**src/rtl/vmu_load_issue_pkg.sv**
```systemverilog
// rtl/vmu_load_issue_pkg.sv - shared VMU constants, command layout and state encoding
package vmu_load_issue_pkg;

  localparam int VLEN_W_DEF   = 11;
  localparam int TAG_W_DEF    = 8;
  localparam int BASE_LSB     = 0;
  localparam int STRIDE_LSB   = 32;
  localparam int VLEN_LSB     = 64;
  localparam int SZ_LSB       = 64 + VLEN_W_DEF;
  localparam int VM_ISCMD_SZ  = 2 + VLEN_W_DEF + 64;
  localparam int LINE_OFF_W   = 4;
  localparam int LINE_W       = 32 - LINE_OFF_W;
  localparam int LRQ_W        = LINE_W + TAG_W_DEF;

  typedef enum logic {
    ST_IDLE = 1'b0,
    ST_RUN  = 1'b1
  } state_t;

  function automatic logic [LINE_W-1:0] line_of(input logic [31:0] addr);
    return addr[31:LINE_OFF_W];
  endfunction

  function automatic logic [31:0] align_mask(input logic [1:0] sz);
    return (32'd1 << sz) - 32'd1;
  endfunction

endpackage

```
**src/rtl/vmu_load_issue.sv**
```systemverilog
// rtl/vmu_load_issue.sv - vector-load issue: walks element addresses, one D$ line request per distinct line
module vmu_load_issue
  import vmu_load_issue_pkg::*;
#(
  parameter int TAG_W  = TAG_W_DEF,
  parameter int VLEN_W = VLEN_W_DEF
) (
  input  logic                      clk,
  input  logic                      reset,
  input  logic [2+VLEN_W+64-1:0]    iscmdq_deq_bits,
  input  logic                      iscmdq_deq_val,
  output logic                      iscmdq_deq_rdy,
  output logic [LINE_W+TAG_W-1:0]   lrq_enq_bits,
  output logic                      lrq_enq_val,
  input  logic                      lrq_enq_rdy,
  input  logic [TAG_W-1:0]          roq_deq_tag_bits,
  input  logic                      roq_deq_tag_val,
  output logic                      roq_deq_tag_rdy,
  output logic                      busy
);

  localparam int SZ_OFF = (VLEN_W == VLEN_W_DEF) ? SZ_LSB : VLEN_LSB + VLEN_W;

  state_t              state;
  logic [31:0]         cur_addr;
  logic [31:0]         stride;
  logic [VLEN_W-1:0]   remain;
  logic [LINE_W-1:0]   last_line;
  logic                first;

  logic                run;
  logic                need_req;
  logic                fire;
  logic                advance;
  logic [1:0]          cmd_sz;
  logic [31:0]         cmd_base;

  assign run      = (state == ST_RUN);
  assign cmd_sz   = iscmdq_deq_bits[SZ_OFF +: 2];
  assign cmd_base = iscmdq_deq_bits[BASE_LSB +: 32];

  // A request is needed for the first element and whenever the element leaves the previous line.
  assign need_req        = first | (line_of(cur_addr) != last_line);
  assign lrq_enq_val     = run & need_req & roq_deq_tag_val;
  assign roq_deq_tag_rdy = run & need_req & lrq_enq_rdy;
  assign fire            = lrq_enq_val & lrq_enq_rdy;
  assign advance         = run & (~need_req | fire);
  assign lrq_enq_bits    = {line_of(cur_addr), roq_deq_tag_bits};
  assign iscmdq_deq_rdy  = ~run;

  always_ff @(posedge clk) begin
    if (reset) begin
      state     <= ST_IDLE;
      busy      <= 1'b0;
      first     <= 1'b0;
      remain    <= '0;
      cur_addr  <= '0;
      stride    <= '0;
      last_line <= '0;
    end else begin
      case (state)
        ST_IDLE: begin
          if (iscmdq_deq_val) begin
            // Elements are naturally aligned by contract; sz exists only to check that.
            assert ((cmd_base & align_mask(cmd_sz)) == 32'd0);
            cur_addr <= cmd_base;
            stride   <= iscmdq_deq_bits[STRIDE_LSB +: 32];
            remain   <= iscmdq_deq_bits[VLEN_LSB +: VLEN_W];
            first    <= 1'b1;
            state    <= ST_RUN;
            busy     <= 1'b1;
          end
        end
        ST_RUN: begin
          if (advance) begin
            last_line <= line_of(cur_addr);
            first     <= 1'b0;
            cur_addr  <= cur_addr + stride;
            remain    <= remain - 1'b1;
            if (remain == '0) begin
              state <= ST_IDLE;
              busy  <= 1'b0;
            end
          end
        end
        default: begin
          state <= ST_IDLE;
          busy  <= 1'b0;
        end
      endcase
    end
  end

endmodule

```
**config.mk**
```make
export PLATFORM = ihp-sg13g2
export DESIGN_NAME = vmu_load_issue
export DESIGN_NICKNAME = d
export VERILOG_FILES = /design/src/rtl/vmu_load_issue_pkg.sv /design/src/rtl/vmu_load_issue.sv
export SDC_FILE = /design/constraint.sdc
export NUM_CORES = 1
export LEC_CHECK = 0
export BUFFER_PORTS_ARGS = -buffer_cell sg13g2_buf_2
export CORE_UTILIZATION = 40
export CTS_CLUSTER_DIAMETER = 80
export DETAILED_ROUTE_END_ITERATION = 10
export HOLD_SLACK_MARGIN = 0.15
export PLACE_DENSITY = 0.73
export SLEW_MARGIN = 20
export SYNTH_ARGS = -nofsm -noshare
export SYNTH_HDL_FRONTEND = slang
export SYNTH_SLANG_ARGS = --single-unit
```
**constraint.sdc**
```tcl
create_clock -name clk -period 2.21 [get_ports clk]
set_clock_uncertainty 0.2 [all_clocks]
set_input_delay 0.663 -clock clk [delete_from_list [all_inputs] [get_ports clk]]
set_output_delay 0.663 -clock clk [all_outputs]
set_load 0.01 [all_outputs]
```
==> results.sh, run 1 <==
export IMPL_outcome="finished with violations"
export IMPL_violations="fanout limit, setup timing"
export IMPL_fp_dieW_um=217
export IMPL_first_global_vias=7610
export IMPL_finalNonFillerCells=1355
export IMPL_use_metal4=0.00195
export IMPL_busiest_layer="Metal2"
export IMPL_synth_seq_area_share=0.393
export IMPL_design_area_sq_um=18100
export IMPL_cts_path_max_buffers=2
export IMPL_drc_errors=0
export IMPL_initialDrtViolationCount=389
export IMPL_drt_total_wl_um=33300
export IMPL_cp_required_ns=1.35
export IMPL_crit_type="reg -> out"
export IMPL_coreArea_sq_um=32100
export IMPL_vias=7651
export IMPL_ant_nets=0
export IMPL_mostFrequentLayoutCell="nand2_1"
export IMPL_clkSinkCount=106
export IMPL_area_delta_synth_final_pct=36.8
export IMPL_antenna_found_initial=0
export IMPL_grtUsageTotal=0.0900
export IMPL_hold_path_class="reg -> reg"
export IMPL_via_per_inst=5.65
export IMPL_synth_distinct_cells=34
export IMPL_p_leak_nw=1010
export IMPL_wl_per_cell_um=24.6
export IMPL_die_y_um=217
export IMPL_use_metal2=0.227
export IMPL_metal4_length_um=1600
export IMPL_placed_cells=1259
export IMPL_crit_path_start_kind="flip-flop"
export IMPL_avgSynthCellArea_sq_um=13.5
export IMPL_drive_gt1_frac=0.197
export IMPL_h_tree_depth=4
export IMPL_arrival_ns=1.58
export IMPL_yosysWarnings=1
export IMPL_clk_pin_slew_ns=0.03
export IMPL_die_area_sq_um=46900
export IMPL_ir_worst_vdd_v=0.00565
export IMPL_setup_ws_ns=-0.238
export IMPL_finalPower_w=0.00579
export IMPL_fmax_mhz=409
export IMPL_drtPass1Iterations=4
export IMPL_clock_latency_ns=0.30
export IMPL_rows=47
export IMPL_power_density_nw_per_um2=320
export IMPL_fillers=1742
export IMPL_io_buffers=111
export IMPL_start_util=0.411
export IMPL_worst_slew_pin_slew_ns=0.328
export IMPL_nWellTaps=0
export IMPL_worstSetupEndpointType="primary output"
export IMPL_critPathMaxFanout=4
export IMPL_hold_viol=0
export IMPL_layout_common_cells="162 x nand2_1, 155 x buf_1, 145 x buf_2"
export IMPL_fin_util=0.562
export IMPL_min_period_over_period=1.11
export IMPL_grt_pass1_wl_um=49600
export IMPL_period_needed_ns=2.45
export IMPL_synth_seq_cells=106
export IMPL_cts_root_buf="buf_8"
export IMPL_rsz0062_at_grt="yes"
export IMPL_syn_area_sq_um=13200
export IMPL_grt_max_degree=17
export IMPL_drv_cap=0
export IMPL_wl_metal2_um=17600
export IMPL_grt_ovfl_total=0
export IMPL_layout_nets=1441
export IMPL_drv_fanout=1
export IMPL_grtUsagemetal3=0.140
export IMPL_dp_hpwl_um=24700
export IMPL_fin_setup_tns_ns=-3.40
export IMPL_io_pins=130
export IMPL_cts_tree="built"
export IMPL_numCtsBuffers=17
export IMPL_slew_headroom=0.869
export IMPL_setup_violations=29
export IMPL_diodes=0
export IMPL_synthCells=975
export IMPL_metal3WireLength_um=14100
export IMPL_dpl_instance_area_sq_um=15600
export IMPL_place_gp_congestion=0.525
export IMPL_slew_violations=0
==> critical path: stages, from the launching register on <==
cell and delay [ns]:
dfrbpq_1 0.20, buf_8 0.09, xor2_1 0.13, nor4_2 0.18, nand4_1 0.17, nor4_2 0.16, buf_2 0.13, nor2_2 0.04
and2_1 0.09, buf_2 0.08
==> final cells by class <==
class | instances | area, sq um | share of cell area
flip-flops and latches | 106 | 5200 | 0.288
tie cells | 106 | 769 | 0.0426
clock inverters | 6 | 32.7 | 0.00181
clock buffers | 17 | 749 | 0.0415
repair buffers | 381 | 4010 | 0.222
inverters | 31 | 174 | 0.00964
multi-input cells | 708 | 7130 | 0.394
==> metal layers <==
metal   vias up  part of all wire
Metal5        -          0.000060
Metal4        2             0.048
Metal3      253              0.42
Metal1     3978                 -
Metal2     3418              0.53
==> report_power, final <==
part,switching [W],internal [W]
combinational,0.000666,0.000568
clock,0.000587,0.00109
sequential,0.0000854,0.00279
==> cell families (layout without fill, tap and decap cells) <==
| logic type | Yosys count | in the layout | share of synthesized area |
|---|---|---|---|
| buffers and inverters | 160 | 435 | 0.0899 |
| and+or+nand+nor | 376 | 376 | 0.232 |
| other | 1 | 106 | 0.000550 |
| xor gates and xnor gates | 67 | 67 | 0.0737 |
| AOI/OAI and AO/OA | 250 | 250 | 0.189 |
| muxes | 15 | 15 | 0.0206 |
| DFF | 106 | 106 | 0.393 |
==> metrics by stage <==
stage	setup WS [ns]	hold slack, ns
2_1_floorplan	-0.126	0.0801
3_3_place_gp	-0.219	0.0932
3_5_place_dp	-0.294	0.0977
4_1_cts	-0.272	0.150
5_1_grt	-0.385	0.168
6_report	-0.238	0.147
==> repair_timing <==
action                                 4_1_cts  5_1_grt
setup endpoints to repair                   75       73
hold buffers                                48        0
pin swaps                                   56       59
endpoints found under the hold margin       48        0
resized for setup                           48       85
setup buffers                               23       14
==> path summary, 6_finish.rpt <==
kind | start | endpoint | slack (ns) | cells past startpoint
setup / recovery | cur_addr[13] | roq_deq_tag_rdy | -0.24 | 9
hold / removal | stride[18] | stride[18] | 0.15 | 2
setup reg to reg | stride[1] | cur_addr[22] | -0.23 | 16
hold reg to reg | stride[18] | stride[18] | 0.15 | 2
==> synthesized netlist by cell type, drive strengths merged <==
| master | n | share of area |
|---|---|---|
| nand2 | 182 | 0.10 |
| buf | 129 | 0.077 |
| a21oi | 109 | 0.076 |
| dfrbpq | 106 | 0.39 |
| nor2 | 76 | 0.042 |
| o21ai | 74 | 0.051 |
| a22oi | 34 | 0.028 |
| xnor2 | 34 | 0.037 |
| xor2 | 33 | 0.036 |
| inv | 31 | 0.013 |
| nor3 | 25 | 0.019 |
| or2 | 21 | 0.014 |
| a221oi | 20 | 0.022 |
| and2 | 15 | 0.010 |
| mux2 | 15 | 0.021 |
| a21o | 13 | 0.013 |
| nand3 | 10 | 0.0069 |
| nand2b | 9 | 0.0062 |
| nor4 | 9 | 0.0074 |
| nand4 | 8 | 0.0066 |
| nor2b | 7 | 0.0048 |
| nand3b | 6 | 0.0058 |
| and3 | 4 | 0.0038 |
| or3 | 3 | 0.0029 |
| and4 | 1 | 0.0011 |
| tiehi | 1 | 0.00055 |
==> registers in the layout, summed over array words and instances (netlist names) <==
register,flops
stride,32
first,1
remain,11
busy,1
run,1
cur_addr,32
last_line,28
(Power assumes the default switching activity.)
==> run 2, diff against run 1 <==
--- a/config.mk
+++ b/config.mk
@@ -5,12 +5,14 @@
 export SDC_FILE = /design/constraint.sdc
 export NUM_CORES = 1
 export LEC_CHECK = 0
+export ABC_AREA = 1
 export BUFFER_PORTS_ARGS = -buffer_cell sg13g2_buf_2
 export CORE_UTILIZATION = 40
+export CTS_BUF_LIST = sg13g2_buf_16
 export CTS_CLUSTER_DIAMETER = 80
 export DETAILED_ROUTE_END_ITERATION = 10
 export HOLD_SLACK_MARGIN = 0.15
-export PLACE_DENSITY = 0.73
+export PLACE_DENSITY = 0.74
 export SLEW_MARGIN = 20
 export SYNTH_ARGS = -nofsm -noshare
 export SYNTH_HDL_FRONTEND = slang
==> results.sh, run 2 <==
export IMPL_hold_viol=0
export IMPL_vias=7742
export IMPL_setup_ws_ns=-0.895
export IMPL_syn_area_sq_um=12100
export IMPL_cpPeakStageDelay_ns=0.19
export IMPL_io_buffers=111
export IMPL_p_int_w=0.00457
export IMPL_dp_hpwl_um=22100
export IMPL_critPathMaxFanout=3
export IMPL_power_density_nw_per_um2=328
export IMPL_place_ws_ns=-0.713
export IMPL_via_per_inst=5.39
export IMPL_synth_main_ff_cell="dfrbpq_1"
export IMPL_placed_cells=1258
export IMPL_yosysWarnings=1
export IMPL_worst_path_dominant_cell_family="buffers and inverters"
export IMPL_clock_latency_ns=0.22
export IMPL_grt_pass1_wl_um=50800
export IMPL_seq_power_share=0.491
export IMPL_holdWs_ns=0.151
export IMPL_rsz0062_at_grt="yes"
export IMPL_period_needed_ns=3.10
export IMPL_die_area_sq_um=43600
export IMPL_cts_tree="built"
export IMPL_layout_common_cells="245 x buf_1, 134 x o21ai_1, 133 x buf_2"
export IMPL_rows=45
export IMPL_clock_power_share=0.287
export IMPL_fin_setup_tns_ns=-11.28
export IMPL_crit_path_start_kind="flip-flop"
export IMPL_hold_path_class="reg -> reg"
export IMPL_reg_largest_list="cur_addr x32, stride x32, last_line x28"
export IMPL_clk_pin_slew_ns=0.03
export IMPL_die_y_um=209
export IMPL_drc_errors=0
export IMPL_fmax_mhz=322
export IMPL_worst_slew_pin_slew_ns=0.260
export IMPL_drv_cap=0
export IMPL_diodes=0
export IMPL_p_sw_frac=0.230
export IMPL_finalNonFillerCells=1436
export IMPL_min_period_over_period=1.40
export IMPL_comb_power_share=0.221
export IMPL_p_sw_w=0.00137
export IMPL_avgSynthCellArea_sq_um=13.0
export IMPL_synthCells=928
export IMPL_outcome="finished with violations"
export IMPL_violations="fanout limit, setup timing"
export IMPL_fp_dieW_um=209
export IMPL_slew_headroom=0.896
export IMPL_grt_max_degree=17
export IMPL_p_leak_nw=855
export IMPL_drv_fanout=1
export IMPL_h_tree_depth=4
export IMPL_place_gp_congestion=0.546
export IMPL_path_buf_inv=18
export IMPL_synth_seq_cells=106
export IMPL_cts_root_buf="buf_16"
export IMPL_whs_path_depth=2
export IMPL_r2r_cells=35
export IMPL_synth_top_area_cell="dfrbpq_1"
export IMPL_cp_depth=35
export IMPL_numCtsBuffers=17
export IMPL_grt_ovfl_total=0
export IMPL_nWellTaps=0
export IMPL_design_area_sq_um=18100
export IMPL_slew_violations=0
export IMPL_mostFrequentLayoutCell="buf_1"
export IMPL_synth_distinct_cells=28
export IMPL_synth_area_leaders="dfrbpq_1 43%, a21oi_1 10%, o21ai_1 10%"
export IMPL_clkSinkCount=106
export IMPL_grtUsageTotal=0.102
export IMPL_cp_slowest_cell="dfrbpq_2"
export IMPL_netlist_top_cells_count="138 x a21oi_1, 134 x o21ai_1, 129 x inv_1, 129 x nand2_1, 106 x dfrbpq_1"
export IMPL_drive_gt1_frac=0.189
export IMPL_cp_common_cell="buf_1"
export IMPL_antenna_found_initial=0
export IMPL_fillers=1536
export IMPL_cp_required_ns=2.11
export IMPL_first_global_vias=7954
export IMPL_io_pins=130
export IMPL_ant_nets=0
export IMPL_area_delta_synth_final_pct=50.0
export IMPL_worstSetupEndpointType="flip-flop"
export IMPL_initialDrtViolationCount=384
export IMPL_layout_nets=1522
export IMPL_start_util=0.410
export IMPL_synth_most_common_cell="a21oi_1"
export IMPL_cts_path_max_buffers=2
export IMPL_drtPass1Iterations=5
export IMPL_dpl_instance_area_sq_um=14900
export IMPL_arrival_ns=3.01
export IMPL_setup_violations=28
export IMPL_ir_worst_vdd_v=0.0109
export IMPL_synth_seq_area_share=0.430
export IMPL_drt_total_wl_um=32300
export IMPL_wl_per_cell_um=22.5
export IMPL_synth_top_cell_area_share=0.430
export IMPL_crit_type="reg -> reg"
export IMPL_coreArea_sq_um=29500
-- run 2: cell count changes after synthesis, sizes merged, moves of 20 or more --
| cell | previous run | this run |
|---|---|---|
| buf | 129 | 79 |
| nor3 | 25 | 3 |
| inv | 31 | 129 |
| xor2 | 33 | 9 |
| nor2 | 76 | 55 |
| or2 | 21 | 0 |
| a21oi | 109 | 140 |
| a22oi | 34 | 9 |
| o21ai | 74 | 134 |
| nand3 | 10 | 30 |
-- run 2: logic make-up (layout without fill, tap and decap cells) --
logic type	count (synthesis)	count (layout)	share of synthesized area
and+or+nand+nor	293	293	0.201
buffers and inverters	208	611	0.110
xor gates and xnor gates	25	25	0.0301
AOI/OAI and AO/OA	295	295	0.228
DFF	106	106	0.430
other	1	106	0.000601
-- run 2: power groups by stage --
stage	Combinational, W	Sequential [W]	Clock, W
global route	0.00145	0.00293	0.00180
CTS	0.00118	0.00291	0.00172
floorplan	0.000626	0.00291	0
global placement	0.000990	0.00293	0
detailed placement	0.00101	0.00294	0
finish	0.00132	0.00292	0.00171
-- run 2: stage by stage --
stage	util	power, W
after CTS	0.604	0.00581
after detailed placement	0.506	0.00395
after global routing	0.614	0.00618
final	0.614	0.00594
after floorplan	-	0.00354
after global placement	0.506	0.00392
-- run 2: metal layers --
| layer | wire, um | GRT usage | part of all wire | vias up |
|---|---|---|---|---|
| Metal1 | - | - | - | 4005 |
| Metal2 | 17200 | 0.258 | 0.53 | 3438 |
| Metal3 | 13100 | 0.150 | 0.41 | 297 |
| Metal4 | 1940 | 0.0107 | 0.060 | 2 |
| Metal5 | 32 | 0 | 0.00099 | - |
-- run 2: cell type report --
class                           instances  area (sq um)  area share
Clock buffer                           17           771      0.0426
Clock inverter                          6          32.7     0.00180
Inverter                              129           711      0.0393
Multi-Input combinational cell        613          5740       0.317
Sequential cell                       106          5200       0.287
Tie cell                              106           769      0.0425
Timing Repair Buffer                  459          4880       0.270
-- run 2: timing repair --
action | in CTS | in global routing
setup buffers | 197 | 32
endpoints found under the hold margin | 44 | 0
resized for setup | 28 | 90
hold buffers | 44 | 0
gates cloned | 0 | 0
pin swaps | 13 | 33
setup endpoints to repair | 73 | 74
-- run 2: path summary, 6_finish.rpt --
check                               start            to  slack, ns
worst max-delay path            stride[0]  cur_addr[11]      -0.89
worst min register to register  remain[1]     remain[1]       0.15
worst min-delay path            remain[1]     remain[1]       0.15
worst max register to register  stride[0]  cur_addr[11]      -0.89
-- run 2: tightest hold or removal path, delay by kind of cell, from the launching register on --
kind | cells | cell delay (ns)
compound gates | 1 | 0.08
flops | 1 | 0.21
simple gates | 1 | 0.03
==> run 3, diff against run 2 <==
--- a/config.mk
+++ b/config.mk
@@ -9,7 +9,6 @@
 export BUFFER_PORTS_ARGS = -buffer_cell sg13g2_buf_2
 export CORE_UTILIZATION = 40
 export CTS_BUF_LIST = sg13g2_buf_16
-export CTS_CLUSTER_DIAMETER = 80
 export DETAILED_ROUTE_END_ITERATION = 10
 export HOLD_SLACK_MARGIN = 0.15
 export PLACE_DENSITY = 0.74
==> constraint.sdc (replaced) <==
create_clock -name clk -period 2.7 [get_ports clk]
set_clock_uncertainty 0.2 [all_clocks]
set_input_delay 0.81 -clock clk [delete_from_list [all_inputs] [get_ports clk]]
set_output_delay 0.81 -clock clk [all_outputs]
set_load 0.01 [all_outputs]
==> results.sh, run 3 (synthesized netlist as in run 2, its figures left out) <==
export IMPL_outcome="finished with violations"
export IMPL_violations="fanout limit, setup timing"
export IMPL_period_needed_ns=3.07
export IMPL_p_leak_nw=890
export IMPL_drive_gt1_frac=0.142
export IMPL_layout_nets=1480
export IMPL_numCtsBuffers=17
export IMPL_die_area_sq_um=43600
export IMPL_wl_per_cell_um=22.2
export IMPL_start_util=0.410
export IMPL_drc_errors=0
export IMPL_first_global_vias=7474
export IMPL_worst_path_dominant_cell_family="simple AND/OR/NAND/NOR gates"
export IMPL_grt_ovfl_total=0
export IMPL_hold_viol=0
export IMPL_cp_common_cell="nand2_2"
export IMPL_cts_tree="built"
export IMPL_fp_dieW_um=209
export IMPL_setup_ws_ns=-0.367
export IMPL_layout_common_cells="240 x buf_1, 136 x a21oi_1, 134 x o21ai_1"
export IMPL_wl_metal2_um=16400
export IMPL_antenna_found_initial=0
export IMPL_die_y_um=209
export IMPL_mostFrequentLayoutCell="buf_1"
export IMPL_grtUsageTotal=0.0988
export IMPL_cpPeakStageDelay_ns=0.19
export IMPL_seq_power_share=0.511
export IMPL_worst_slew_pin_slew_ns=0.264
export IMPL_clock_power_share=0.297
export IMPL_p_int_w=0.00362
export IMPL_power_density_nw_per_um2=277
export IMPL_ant_nets=0
export IMPL_critPathMaxFanout=3
export IMPL_slew_headroom=0.895
export IMPL_metal3WireLength_um=12700
export IMPL_cts_root_buf="buf_16"
export IMPL_cp_required_ns=2.59
export IMPL_clock_latency_ns=0.22
export IMPL_fin_util=0.574
export IMPL_area_delta_synth_final_pct=40.0
export IMPL_clkSinkCount=106
export IMPL_fmax_mhz=326
export IMPL_ir_worst_vdd_v=0.00426
export IMPL_setup_violations=13
export IMPL_grt_max_degree=17
export IMPL_via_per_inst=5.34
export IMPL_dp_hpwl_um=21200
export IMPL_nWellTaps=0
export IMPL_h_tree_depth=4
export IMPL_rsz0062_at_grt="yes"
export IMPL_worstSetupEndpointType="flip-flop"
export IMPL_io_buffers=111
export IMPL_grt_pass1_wl_um=48900
export IMPL_finalPower_w=0.00469
export IMPL_fillers=1638
export IMPL_min_period_over_period=1.14
export IMPL_path_buf_inv=1
export IMPL_hold_path_class="reg -> reg"
export IMPL_io_pins=130
export IMPL_vias=7440
export IMPL_drv_cap=0
export IMPL_clk_pin_slew_ns=0.03
export IMPL_rows=45
export IMPL_arrival_ns=2.96
export IMPL_diodes=0
export IMPL_p_sw_frac=0.227
export IMPL_initialDrtViolationCount=371
export IMPL_drv_fanout=1
export IMPL_cts_path_max_buffers=2
export IMPL_crit_path_start_kind="flip-flop"
export IMPL_coreArea_sq_um=29500
export IMPL_reg_largest_list="cur_addr x32, stride x32, last_line x28"
export IMPL_cp_slowest_cell="dfrbpq_1"
export IMPL_metal4_length_um=1800
export IMPL_crit_type="reg -> reg"
export IMPL_place_gp_congestion=0.553
export IMPL_comb_power_share=0.193
export IMPL_drtPass1Iterations=5
export IMPL_p_sw_w=0.00107
export IMPL_slew_violations=0
export IMPL_drt_total_wl_um=30900
## run 3: worst register-to-register path: cells and delay by family, from the launching register on
kind | cells | stage delay [ns]
DFF | 1 | 0.19
AOI/OAI and AO/OA | 2 | 0.23
and+or+nand+nor | 33 | 2.27
buffers and inverters | 1 | 0.08
## run 3: metrics by stage
step | instance area [sq um] | TNS (ns) | setup WS, ns | hold slack, ns | std cells
after global routing | 16900 | -7.31 | -0.664 | 0.165 | 1394
after global placement | 14100 | -0.749 | -0.184 | 0.0830 | 1189
after detailed placement | 14100 | -1.15 | -0.229 | 0.0918 | 1189
after CTS | 17100 | -1.93 | -0.177 | 0.150 | 1436
after floorplan | 12800 | 0 | 0.0211 | 0.0736 | 1033
final | 16900 | -3.80 | -0.367 | 0.130 | 1394
## run 3: per-layer routing
metal | GRT usage | vias to the layer above | share of wire
Metal4 | 0.0103 | 5 | 0.058
Metal5 | 0 | - | 0.00090
Metal3 | 0.144 | 271 | 0.41
Metal1 | - | 3902 | -
Metal2 | 0.254 | 3262 | 0.53
## run 3: final timing paths
check                                    from             to  slack [ns]  cells after the start
worst max-delay path                stride[0]   cur_addr[31]       -0.37                     36
worst min-delay path            last_line[11]  last_line[11]        0.13                      2
worst max register to register      stride[0]   cur_addr[31]       -0.37                     36
worst min register to register  last_line[11]  last_line[11]        0.13                      2
## run 3: what timing repair did
| item | in CTS | in global routing |
|---|---|---|
| endpoints found under the setup margin | 7 | 37 |
| hold buffers | 56 | 0 |
| endpoints found under the hold margin | 56 | 0 |
| setup buffers | 170 | 10 |
| gates resized for setup | 6 | 27 |
| pin swaps | 4 | 18 |
## run 3: final cells by class
| class | instances | area (sq um) | share of cell area |
|---|---|---|---|
| multi-input cells | 613 | 5610 | 0.332 |
| flip-flops and latches | 106 | 5200 | 0.308 |
| repair buffers | 417 | 3810 | 0.225 |
| clock buffers | 17 | 771 | 0.0456 |
| tie cells | 106 | 769 | 0.0455 |
| inverters | 129 | 708 | 0.0419 |
| clock inverters | 6 | 32.7 | 0.00193 |
## run 3: power by group through the flow
| stage | registers, W | logic (W) | clock network, W |
|---|---|---|---|
| floorplan | 0.00239 | 0.000513 | 0 |
| global placement | 0.00241 | 0.000720 | 0 |
| detailed placement | 0.00241 | 0.000738 | 0 |
| CTS | 0.00239 | 0.000871 | 0.00141 |
| global route | 0.00241 | 0.00100 | 0.00147 |
| finish | 0.00240 | 0.000903 | 0.00139 |
